### src/rtl/keypad_scan_4x4.sv
// 4x4 matrix keypad scanner: rotates an active-low row drive, samples the
// synchronised columns once per row, and debounces whole scans into key events.
module keypad_scan_4x4 #(
  parameter int ROW_CYCLES     = 100,
  parameter int DEBOUNCE_SCANS = 5
) (
  input  logic       clk100khz,
  input  logic       rst,
  input  logic [3:0] col,
  output logic [3:0] row,
  output logic [3:0] key_code,
  output logic       key_valid,
  output logic       key_held,
  output logic       multi_key
);

  localparam int DIV_W = (ROW_CYCLES > 1) ? $clog2(ROW_CYCLES) : 1;
  localparam int CNT_W = $clog2(DEBOUNCE_SCANS + 1);
  localparam logic [DIV_W-1:0] DIV_LAST = DIV_W'(ROW_CYCLES - 1);
  localparam logic [CNT_W-1:0] CNT_LAST = CNT_W'(DEBOUNCE_SCANS - 1);
  localparam logic [CNT_W-1:0] CNT_ONE  = CNT_W'(1);

  typedef enum logic [1:0] {IDLE, PRESS_CHK, HELD, REL_CHK} state_t;

  logic [3:0]       col_meta_q, col_sync_q;
  logic [DIV_W-1:0] div_q, div_d;
  logic [1:0]       row_idx_q, row_idx_d;
  logic [3:0]       row_q, row_d;
  logic             adv_q, adv_d;
  logic             scan_done_q, scan_done_d;
  logic [15:0]      snap_q, snap_d;
  state_t           state_q, state_d;
  logic [CNT_W-1:0] cnt_q, cnt_d;
  logic [3:0]       cand_q, cand_d;
  logic [3:0]       key_code_q, key_code_d;
  logic             key_valid_q, key_valid_d;
  logic             key_held_q, key_held_d;
  logic             multi_q, multi_d;

  logic [1:0]       n_set;
  logic [3:0]       hit_idx;
  logic             is_none, is_single, is_multi;

  // Row advances one cycle after its sample, so the sample always sees a settled row.
  always_comb begin
    div_d       = (div_q == DIV_LAST) ? '0 : div_q + 1'b1;
    adv_d       = (div_q == DIV_LAST);
    scan_done_d = adv_d && (row_idx_q == 2'd3);
    snap_d      = snap_q;
    if (adv_d) begin
      for (int unsigned c = 0; c < 4; c++) begin
        snap_d[{row_idx_q, 2'(c)}] = ~col_sync_q[c];
      end
    end
    row_idx_d = adv_q ? row_idx_q + 2'd1 : row_idx_q;
    row_d     = adv_q ? {row_q[2:0], row_q[3]} : row_q;
  end

  // Saturating popcount (0, 1, 2+) plus index of a set bit.
  always_comb begin
    n_set   = 2'd0;
    hit_idx = 4'd0;
    for (int unsigned i = 0; i < 16; i++) begin
      if (snap_q[i]) begin
        hit_idx = 4'(i);
        if (n_set != 2'd2) n_set = n_set + 2'd1;
      end
    end
    is_none   = (n_set == 2'd0);
    is_single = (n_set == 2'd1);
    is_multi  = (n_set == 2'd2);
  end

  always_comb begin
    state_d     = state_q;
    cnt_d       = cnt_q;
    cand_d      = cand_q;
    key_code_d  = key_code_q;
    key_valid_d = 1'b0;
    key_held_d  = key_held_q;
    multi_d     = multi_q;
    if (scan_done_q) begin
      multi_d = is_multi;
      unique case (state_q)
        IDLE: begin
          if (is_single) begin
            if (DEBOUNCE_SCANS == 1) begin
              key_code_d  = hit_idx;
              key_valid_d = 1'b1;
              key_held_d  = 1'b1;
              state_d     = HELD;
            end else begin
              cand_d  = hit_idx;
              cnt_d   = CNT_ONE;
              state_d = PRESS_CHK;
            end
          end
        end
        PRESS_CHK: begin
          if (is_single && hit_idx == cand_q) begin
            if (cnt_q == CNT_LAST) begin
              key_code_d  = cand_q;
              key_valid_d = 1'b1;
              key_held_d  = 1'b1;
              cnt_d       = '0;
              state_d     = HELD;
            end else begin
              cnt_d = cnt_q + 1'b1;
            end
          end else if (is_single) begin
            cand_d = hit_idx;
            cnt_d  = CNT_ONE;
          end else begin
            cnt_d   = '0;
            state_d = IDLE;
          end
        end
        HELD: begin
          if (is_none) begin
            if (DEBOUNCE_SCANS == 1) begin
              key_held_d = 1'b0;
              state_d    = IDLE;
            end else begin
              cnt_d   = CNT_ONE;
              state_d = REL_CHK;
            end
          end
        end
        REL_CHK: begin
          if (is_none) begin
            if (cnt_q == CNT_LAST) begin
              key_held_d = 1'b0;
              cnt_d      = '0;
              state_d    = IDLE;
            end else begin
              cnt_d = cnt_q + 1'b1;
            end
          end else begin
            cnt_d   = '0;
            state_d = HELD;
          end
        end
        default: state_d = IDLE;
      endcase
    end
  end

  always_ff @(posedge clk100khz or negedge rst) begin
    if (!rst) begin
      col_meta_q  <= '1;
      col_sync_q  <= '1;
      div_q       <= '0;
      row_idx_q   <= '0;
      row_q       <= 4'b1110;
      adv_q       <= 1'b0;
      scan_done_q <= 1'b0;
      snap_q      <= '0;
      state_q     <= IDLE;
      cnt_q       <= '0;
      cand_q      <= '0;
      key_code_q  <= '0;
      key_valid_q <= 1'b0;
      key_held_q  <= 1'b0;
      multi_q     <= 1'b0;
    end else begin
      col_meta_q  <= col;
      col_sync_q  <= col_meta_q;
      div_q       <= div_d;
      row_idx_q   <= row_idx_d;
      row_q       <= row_d;
      adv_q       <= adv_d;
      scan_done_q <= scan_done_d;
      snap_q      <= snap_d;
      state_q     <= state_d;
      cnt_q       <= cnt_d;
      cand_q      <= cand_d;
      key_code_q  <= key_code_d;
      key_valid_q <= key_valid_d;
      key_held_q  <= key_held_d;
      multi_q     <= multi_d;
    end
  end

  assign row       = row_q;
  assign key_code  = key_code_q;
  assign key_valid = key_valid_q;
  assign key_held  = key_held_q;
  assign multi_key = multi_q;

endmodule
### config.mk
export PLATFORM = asap7
export DESIGN_NAME = keypad_scan_4x4
export DESIGN_NICKNAME = d
export VERILOG_FILES = /design/src/rtl/keypad_scan_4x4.sv
export SDC_FILE = /design/constraint.sdc
export NUM_CORES = 1
export LEC_CHECK = 0
export BUFFER_PORTS_ARGS = -buffer_cell BUFx3_ASAP7_75t_R
export CAP_MARGIN = 20
export CORE_UTILIZATION = 50
export CORNER = BC
export CTS_BUF_LIST = BUFx2_ASAP7_75t_R
export CTS_CLUSTER_SIZE = 8
export DETAILED_ROUTE_END_ITERATION = 7
export PLACE_DENSITY_LB_ADDON = 0.3
export SYNTH_ARGS = -nofsm -noshare
export SYNTH_HDL_FRONTEND = slang
export SYNTH_SLANG_ARGS = --single-unit
### constraint.sdc
# times in ps, capacitances in fF
create_clock -name clk100khz -period 360 [get_ports clk100khz]
set_clock_uncertainty 10 [all_clocks]
set_input_delay 36 -clock clk100khz [delete_from_list [all_inputs] [get_ports clk100khz]]
set_output_delay 36 -clock clk100khz [all_outputs]
set_load 2 [all_outputs]
# Yosys cells after proc, flatten, opt, wreduce, memory -nomap -nowiden

Index checks and enable logic that the tools add are counted.

Register bits: 55
Input port bits: 6

Equal/unequal tests: 34
Multiplexer cells: 86
Bitwise gates (word level): 4
Reduce and logical (&&, ||, !) cells: 15
Add/subtract/negate cells: 18
Magnitude comparators: 8

Operators with widths:

| operator                                                                             | count |
|---|---|
| 2-bit two-way mux                                                                    | 37 |
| 16-bit bitwise mux                                                                   | 4 |
| 4-bit two-way mux                                                                    | 16 |
| 2-bit != test (second input constant)                                                | 22 |
| 2-bit by 1-bit adder with 2-bit output (second input constant)                       | 16 |
| 4-bit by 5-bit < comparator with 1-bit output (second input constant)                | 4 |
| 4-bit by 1-bit greater-or-equal comparator with 1-bit output (second input constant) | 4 |
| 1-bit two-way mux                                                                    | 15 |
| 3-bit two-way mux                                                                    | 5 |
| 3-bit case mux with 4 select lines                                                   | 1 |
| 6-bit AND reduction                                                                  | 2 |
| 3-bit != test (second input constant)                                                | 3 |
| 1-bit demux with 2-bit select                                                        | 4 |
| 2-bit equality test (second input constant)                                          | 4 |
| 2-bit case mux with 4 select lines                                                   | 1 |
| 4-bit case mux with 2 select lines                                                   | 1 |
| 7-bit by 1-bit adder with 7-bit output (second input constant)                       | 1 |
| 7-bit equality test (second input constant)                                          | 1 |
| 7-bit two-way mux                                                                    | 1 |
| 1-bit logical AND                                                                    | 6 |
| 3-bit AND reduction                                                                  | 2 |
| 2-bit by 1-bit equality test with 1-bit output (second input constant)               | 2 |
| 4-bit equality test                                                                  | 1 |
| 2-bit logical NOT                                                                    | 2 |
| 6 further kinds                                                                      | 10 |

# Logic depth before layout (Yosys ltp)

Gate-level depths: netlist of run 1.

Depth after elaboration: 51
Gate-level depth with buffers: 15
Depth with buffers taken out: 12

# Worst setup path after synthesis of run 1

Ideal clock, no wire load.

Kind: register to register
Start: register snap_q[3]
End: register cnt_q[1]
Cell stages (with the launch flop): 14
Data required time: 335.3 ps
Path buffers: 1
Setup slack: -25.3 ps
Arrival: 360.5 ps
Cells stage by stage: DFFASRHQNx1 -> BUFx4f -> AO21x1 -> OA211x2 -> OR4x1 -> OR3x2 -> AO32x1 -> OR3x1 -> MAJx2 -> OR4x1 -> NOR3x1 -> AO31x2 -> AND5x1 -> AO21x1

Longest elaborated chain between the ends: 41
Elaborated cells between the ends (all ways): 72
Classes of those cells: add/sub (12); eq/ne (16); mux (41); reduce/logical (3)

Ends and longest elaborated chain:

| element                                                                 | RTL line | RTL |
|---|---|---|
| start, declared                                                         | 31       | `logic [15:0] snap_q, snap_d;` |
| start signal, assigned                                                  | 173      | `snap_q <= snap_d;` |
| 2-bit two-way mux                                                       | 64       | `if (snap_q[i]) begin` |
| 2-bit by 1-bit adder with 2-bit output or 2-bit != test (tied branches) | 66       | `if (n_set != 2'd2) n_set = n_set + 2'd1;` |
| 2-bit two-way mux                                                       | 66       |  |
| 2-bit two-way mux                                                       | 64       |  |
| 2-bit by 1-bit adder with 2-bit output or 2-bit != test (tied branches) | 66       |  |
| 2-bit two-way mux                                                       | 66       |  |
| 2-bit two-way mux                                                       | 64       |  |
| 2-bit by 1-bit adder with 2-bit output or 2-bit != test (tied branches) | 66       |  |
| (+25 left out)                                                          | n/a      |  |
| 2-bit two-way mux                                                       | 64       |  |
| 2-bit by 1-bit adder with 2-bit output or 2-bit != test (tied branches) | 66       |  |
| 2-bit two-way mux                                                       | 66       |  |
| 2-bit two-way mux                                                       | 64       |  |
| 2-bit by 1-bit equality test with 1-bit output                          | 70       | `is_single = (n_set == 2'd1);` |
| 1-bit logical AND                                                       | 100      | `if (is_single && hit_idx == cand_q) begin` |
| 3-bit two-way mux                                                       | 100      |  |
| 3-bit case mux with 4 select lines                                      | 84       | `unique case (state_q)` |
| end signal, assigned                                                    | 175      | `cnt_q <= cnt_d;` |
| end, declared                                                           | 33       | `logic [CNT_W-1:0] cnt_q, cnt_d;` |

Parallel ways exist; a longest one is shown, timed or not.
A chain may end at the register's enable or synchronous reset.

# Final worst setup path of run 1

Start: register snap_q[3]
End: register key_code_q[1], in the netlist key_code[1]

Longest elaborated chain between the ends: 40
Elaborated cells between the ends (all ways): 66
Classes of those cells: add/sub (12); eq/ne (14); mux (38); reduce/logical (2)

Ends and longest elaborated chain:

| element                                                                 | RTL line | RTL |
|---|---|---|
| 2-bit two-way mux                                                       | 64       |  |
| 2-bit by 1-bit adder with 2-bit output or 2-bit != test (tied branches) | 66       |  |
| 2-bit two-way mux                                                       | 66       |  |
| 2-bit two-way mux                                                       | 64       |  |
| 2-bit by 1-bit adder with 2-bit output or 2-bit != test (tied branches) | 66       |  |
| 2-bit two-way mux                                                       | 66       |  |
| 2-bit two-way mux                                                       | 64       |  |
| 2-bit by 1-bit adder with 2-bit output or 2-bit != test (tied branches) | 66       |  |
| (+24 left out)                                                          | n/a      |  |
| 2-bit two-way mux                                                       | 66       |  |
| 2-bit two-way mux                                                       | 64       |  |
| 2-bit by 1-bit adder with 2-bit output or 2-bit != test (tied branches) | 66       |  |
| 2-bit two-way mux                                                       | 66       |  |
| 2-bit two-way mux                                                       | 64       |  |
| 2-bit by 1-bit equality test with 1-bit output                          | 70       |  |
| 1-bit logical AND *                                                     | 100      |  |
| 4-bit AND reduction (no line) *                                         | n/a      |  |
| end signal, assigned                                                    | 177      | `key_code_q <= key_code_d;` |
| end, declared                                                           | 35       | `logic [3:0] key_code_q, key_code_d;` |

Mark *: on every way between the ends. The rest lies on a longest branch, timed or not.

==> flow_summary.yaml, run 1 <==
clock_tree:
  htree_levels: 2
  clock-root-buffer: "BUFx2"
  clock_latency_ps: 46
  clock_path_buffers: 2
  cts_tree: "done"
  cts.clk_slew.worst_paths_ps: 38
  cts_sinks: 55
  cts_made_buffers: 5
sta:
  timing.final.ws_setup_ps: -37.3
  clock.fmax_mhz: 2520
  post-route-period-util: 1.10
  slew_violations: 0
  setup_viol: 15
  period_minus_slack_ps: 397
  rsz0062_at_grt: "yes"
  worst_slew_pin_slew_ps: 147
  tns_ps: -408
  slew-limit-headroom: 0.542
  hold_viol: 0
  holdWs_ps: 4.44
yosys:
  ys_top_cells_by_area: "DFFASRHQNx1, OA21x2, NAND2x1"
  synth.distinct_cells: 35
  ys_async_sr_fraction: 1.00
  synth_common_cells: "DFFASRHQNx1, INVx1, NAND2x1"
  synth_ff_type: "DFFASRHQNx1"
  syn_area_per_cell_sq_um: 0.137
  syn-cell-area_sq_um: 48.6
  synth_top_area_cell: "DFFASRHQNx1"
  postSynthCellCount: 356
  ys_ff_latch: 55
  synth.most_common_cell: "DFFASRHQNx1"
  ys_warn_count: 1
  synth_top_area_share: 0.429
  seq_area_frac_synth: 0.429
global_routing:
  gr-usage-all-layers: 0.0765
  grt_use_m3: 0.169
  grt_pass1_wl_um: 1430
  busiest_layer: "M2"
  use_m4: 0.0169
  grt_start_max_net_pins: 56
  grt_util_m2: 0.170
  grt_pass1_vias: 3317
  grt_remaining_overflow: 0
status:
  status: "finished with violations"
  violations: "negative setup slack"
drt:
  wl_per_cell_um: 1.53
  vias_per_cell: 6.41
  drcViolationCount: 0
  drt-initial-drc-count: 98
  ant_nets: 0
  vias: 3444
  wl_um: 821
  drt_first_pass_iters: 4
placement:
  port_buffers: 16
  gp_congestion: 0.537
  hpwlAfterDp_um: 619
  pre_cts_ws_ps: -36.5
min_path:
  hold_class: "input port to asynchronous set/reset pin"
critical_path:
  cp.required_ps: 380
  r2r-start: "snap_q[3]"
  worstPathArrival_ps: 417
  cp-start-kind: "flip-flop"
  endpoint_kind: "flip-flop"
  worst_r2r_path_depth: 12
  path_max_fanout: 7
  path_class: "flip-flop to flip-flop"
  r2r_setup_slack_ps: -37
  r2r-end: "key_code[1]"
power:
  p_sw_mw: 0.0892
  power_leakage_nw: 35.7
  sequentialPowerShare: 0.544
  combPwrFrac: 0.059
  swShare: 0.350
  power_density_mw_per_mm2: 4380
  vdd_drop_max_uv: 2020
  p_clk_frac: 0.398
  p_int_mw: 0.166
layout:
  fin_nets: 470
  fill_cells: 518
  multiInputGateArea_sq_um: 24.3
  synthToLayoutAreaGrowth_pct: 19.8
  drive_gt1_frac: 0.346
  final-seq-area_sq_um: 20.8
  utilization: 0.610
  num_antenna_cells: 0
floorplanning:
  die-height_um: 11.9
  ios: 17
  start_util: 0.509
  core_area_sq_um: 95.5
  rows: 36
  fp.dieW_um: 11.9
  die-area_sq_um: 141
flow_run:
  maxCapViolCount: 0
[how the worst max path moves through the flow]
stage          startpoint     endpoint  depth (start not counted)
5_1_grt         snap_q[3]  key_code[0]                         12
3_3_place_gp    snap_q[3]    cand_q[3]                         12
6_report        snap_q[3]  key_code[1]                         12
3_5_place_dp    snap_q[3]    cand_q[3]                         12
4_1_cts         snap_q[3]  key_code[3]                         12
2_1_floorplan   snap_q[3]     cnt_q[1]                         13
[layer usage]
metal	part of all wire	routed length, um	vias to the layer above
M7	0	0	-
M6	0	0	0
M5	0.017	14	0
M4	0.056	46	19
M3	0.54	446	135
M2	0.38	312	1923
M1	-	-	1367
[logic make-up (layout without fill, tap and decap cells)]
logic type,count (synthesis),after routing,synth area share
AO/OA/AOI/OAI,90,90,0.200
flip-flops,55,55,0.429
XOR/XNOR,11,11,0.0366
other,1,55,0.000900
AND/OR/NAND/NOR,131,131,0.251
adder cells (fa/ha/maj),2,2,0.00540
buffers and inverters,66,121,0.0771
[state kept, by name (all words and copies together) (netlist names), 2 cells and up]
| name | flops |
|---|---|
| state_q | 2 |
| snap_q | 16 |
| col_sync_q | 4 |
| key_code | 4 |
| cand_q | 4 |
| col_meta_q | 4 |
| row | 4 |
| row_idx_q | 2 |
| cnt_q | 3 |
| div_q | 7 |
[worst max-delay path: stages (launching register included)]
cell and delay (ps):
DFFASRHQNx1 64, XOR2x2 25, OA211x2 23, OR4x1 32, OR3x2 32, AO32x1 26, OR3x1 27, AND2x2 17
OR5x1 31, OA211x2 28, OR4x1 38, AND2x2 21, AOI21x1 9
[cells in the final DEF, fill, tap and decap left out, types with 2 or more instances in the layout]
master	count
DFFASRHQNx1	55
TIEHIx1	55
BUFx3	54
INVx1	43
NAND2x1	35
OA21x2	34
OR3x1	19
AO21x1	19
AND3x1	18
BUFx2	18
AND2x2	16
OAI21x1	11
NOR2x1	8
AOI21x1	8
OR4x1	7
OA211x2	7
AND4x1	7
XOR2x2	6
OR2x2	5
AO32x1	5
AND5x1	4
XNOR2x2	4
OR5x1	3
BUFx6f	3
MAJx2	2
OR3x2	2
NAND3x1	2
NOR3x1	2
AO21x2	2
AND2x4	2
[power groups by stage]
stage	Sequential, mW	Combinational (mW)	Clock, mW
2_1_floorplan	0.143	0.00530	0
3_3_place_gp	0.143	0.0117	0
3_5_place_dp	0.143	0.0118	0
4_1_cts	0.139	0.0141	0.103
5_1_grt	0.139	0.0162	0.109
6_report	0.139	0.0149	0.101
[per-stage QoR]
step / power, mW / instance area (sq um) / instances
finish: 0.255 / 58.2 / 537
global route: 0.264 / 58.2 / 537
CTS: 0.256 / 57.8 / 532
detailed placement: 0.155 / 55.9 / 511
global placement: 0.155 / 55.9 / 511
floorplan: 0.148 / 51.0 / 410
[final cells by class]
class,instances,share of cell area
timing repair buffer,70,0.105
tie,55,0.0413
sequential,55,0.358
clock buffer,5,0.00626
multi-input combinational,234,0.417
tap,72,0.0361
clock inverter,3,0.00401
inverter,43,0.0323
[repair_timing]
| action | CTS | global route |
|---|---|---|
| setup endpoints to repair | 15 | 15 |
| hold endpoints to repair | 4 | 11 |
| setup buffers | 3 | 2 |
| pin swaps | 9 | 1 |
| hold buffers | 10 | 3 |
| gates resized for setup | 5 | 1 |
Power figures use the tool's default switching activity.
==> run 2: changes to the inputs <==
- CTS_BUF_LIST: BUFx2_ASAP7_75t_R -> BUFx4_ASAP7_75t_R BUFx8_ASAP7_75t_R BUFx16f_ASAP7_75t_R
- CTS_CLUSTER_SIZE: 8 -> unset
==> flow_summary.yaml, run 2 (same netlist as run 1, synthesis figures left out) <==
sta:
  clock.fmax_mhz: 2540
  timing.final.ws_setup_ps: -33.4
  rsz0062_at_grt: "yes"
  post-route-period-util: 1.09
  slew_violations: 0
  hold_viol: 0
  tns_ps: -373
  slew-limit-headroom: 0.524
  worst_slew_pin_slew_ps: 152
  setup_viol: 15
  period_minus_slack_ps: 393
power:
  power_density_mw_per_mm2: 4780
  vdd_drop_max_uv: 2310
  power_leakage_nw: 35.9
global_routing:
  grt_start_max_net_pins: 56
  grt_remaining_overflow: 0
  grt_pass1_vias: 3306
  gr-usage-all-layers: 0.0764
  grt_pass1_wl_um: 1430
layout:
  fin_nets: 468
  synthToLayoutAreaGrowth_pct: 19.9
  fill_cells: 521
  top_register: "snap_q"
  drive_gt1_frac: 0.343
  mostFrequentLayoutCells: "DFFASRHQNx1, TIEHIx1, BUFx3, INVx1, NAND2x1"
  num_antenna_cells: 0
  largest_register_ffs: 16
  reg_top3: "snap_q x16, div_q x7"
  utilization: 0.610
drt:
  drcViolationCount: 0
  wl_um: 825
  drt_first_pass_iters: 3
  drt-initial-drc-count: 90
  wl_per_cell_um: 1.54
  vias: 3453
  vias_per_cell: 6.45
  ant_nets: 0
critical_path:
  path_cells: "XOR2x2 > OA211x2 > OR4x1 > OR3x2 > AO32x1 > OR3x1 > AND2x2 > OR5x1 > OA211x2 > OR4x1 > AND2x2 > AOI21x1"
  r2r-end: "key_code[1]"
  endpoint: "key_code[1]"
  cp-start-kind: "flip-flop"
  cp.depth: 12
  path_class: "flip-flop to flip-flop"
  worst_r2r_path_depth: 12
  path_max_fanout: 7
  endpoint_kind: "flip-flop"
  r2r-start: "snap_q[3]"
  cp.required_ps: 381
  critPathSlowestCell: "DFFASRHQNx1"
  slowest_delay_ps: 61
  crit_buf_inv: 0
  worstPathArrival_ps: 415
  cp-startpoint: "snap_q[3]"
  r2r_setup_slack_ps: -33
  crit_family: "simple AND/OR/NAND/NOR gates"
placement:
  port_buffers: 16
  pre_cts_ws_ps: -36.5
  hpwlAfterDp_um: 619
  gp_congestion: 0.537
clock_tree:
  clock-root-buffer: "BUFx4"
  clock_path_buffers: 2
  cts_sinks: 55
  clock_latency_ps: 46
  cts.clk_slew.worst_paths_ps: 23
  cts_made_buffers: 5
  cts_tree: "done"
  htree_levels: 2
min_path:
  hold_class: "input port to flip-flop"
floorplanning:
  die-area_sq_um: 141
  core_area_sq_um: 95.5
  ios: 17
  fp.dieW_um: 11.9
  rows: 36
  die-height_um: 11.9
  start_util: 0.509
flow_run:
  maxCapViolCount: 0
status:
  violations: "negative setup slack"
  status: "finished with violations"
-- run 2: worst min path at each step --
stage	start	endpoint	slack, ps	depth (start not counted)
4_1_cts	col[3]	col_meta_q[3]	0.09	3
2_1_floorplan	rst	col_meta_q[0]	0.2	0
6_report	col[1]	col_meta_q[1]	1	3
3_5_place_dp	col_meta_q[3]	col_sync_q[3]	21	1
5_1_grt	col[1]	col_meta_q[1]	0.3	3
3_3_place_gp	col_meta_q[2]	col_sync_q[2]	21	1
-- run 2: through the flow --
stage	hold WS (ps)	area (sq um)	instances	power, mW
finish	1.27	58.3	535	0.279
global route	0.256	58.3	535	0.287
CTS	0.0946	58.0	531	0.281
detailed placement	21.4	55.9	511	0.155
global placement	21.1	55.9	511	0.155
floorplan	0.208	51.0	410	0.148
-- run 2: per-layer routing --
metal	routed length (um)	track usage
M7	0	0
M2	316	0.170
M4	47	0.0163
M5	16	0.0163
M3	445	0.168
M6	0	0
-- run 2: worst min-delay path: cells and delay by family --
kind / cells / cell delay [ps]
buf+inv: 3 / 33
-- run 2: cell type report --
cell class                      instances  area [sq um]  area share
Multi-Input combinational cell        234          24.2       0.416
Tap cell                               72          2.10      0.0360
Clock inverter                          2         0.175     0.00300
Clock buffer                            6         0.685      0.0118
Inverter                               43          1.88      0.0323
Timing Repair Buffer                   68          5.96       0.102
Tie cell                               55          2.41      0.0413
Sequential cell                        55          20.8       0.358
-- run 2: repair_timing --
| action | 4_1_cts | 5_1_grt |
|---|---|---|
| setup buffers | 3 | 2 |
| pin swaps | 8 | 1 |
| resized for setup | 5 | 0 |
| hold buffers | 9 | 2 |
| setup endpoints to repair | 15 | 15 |
| hold endpoints to repair | 4 | 5 |
-- run 2: report_power, final --
part / switching [mW] / internal, mW / total (mW)
clock: 0.0756 / 0.0501 / 0.126
sequential: 0.00132 / 0.137 / 0.138
combinational: 0.0110 / 0.00347 / 0.0145
total: 0.0879 / 0.191 / 0.279
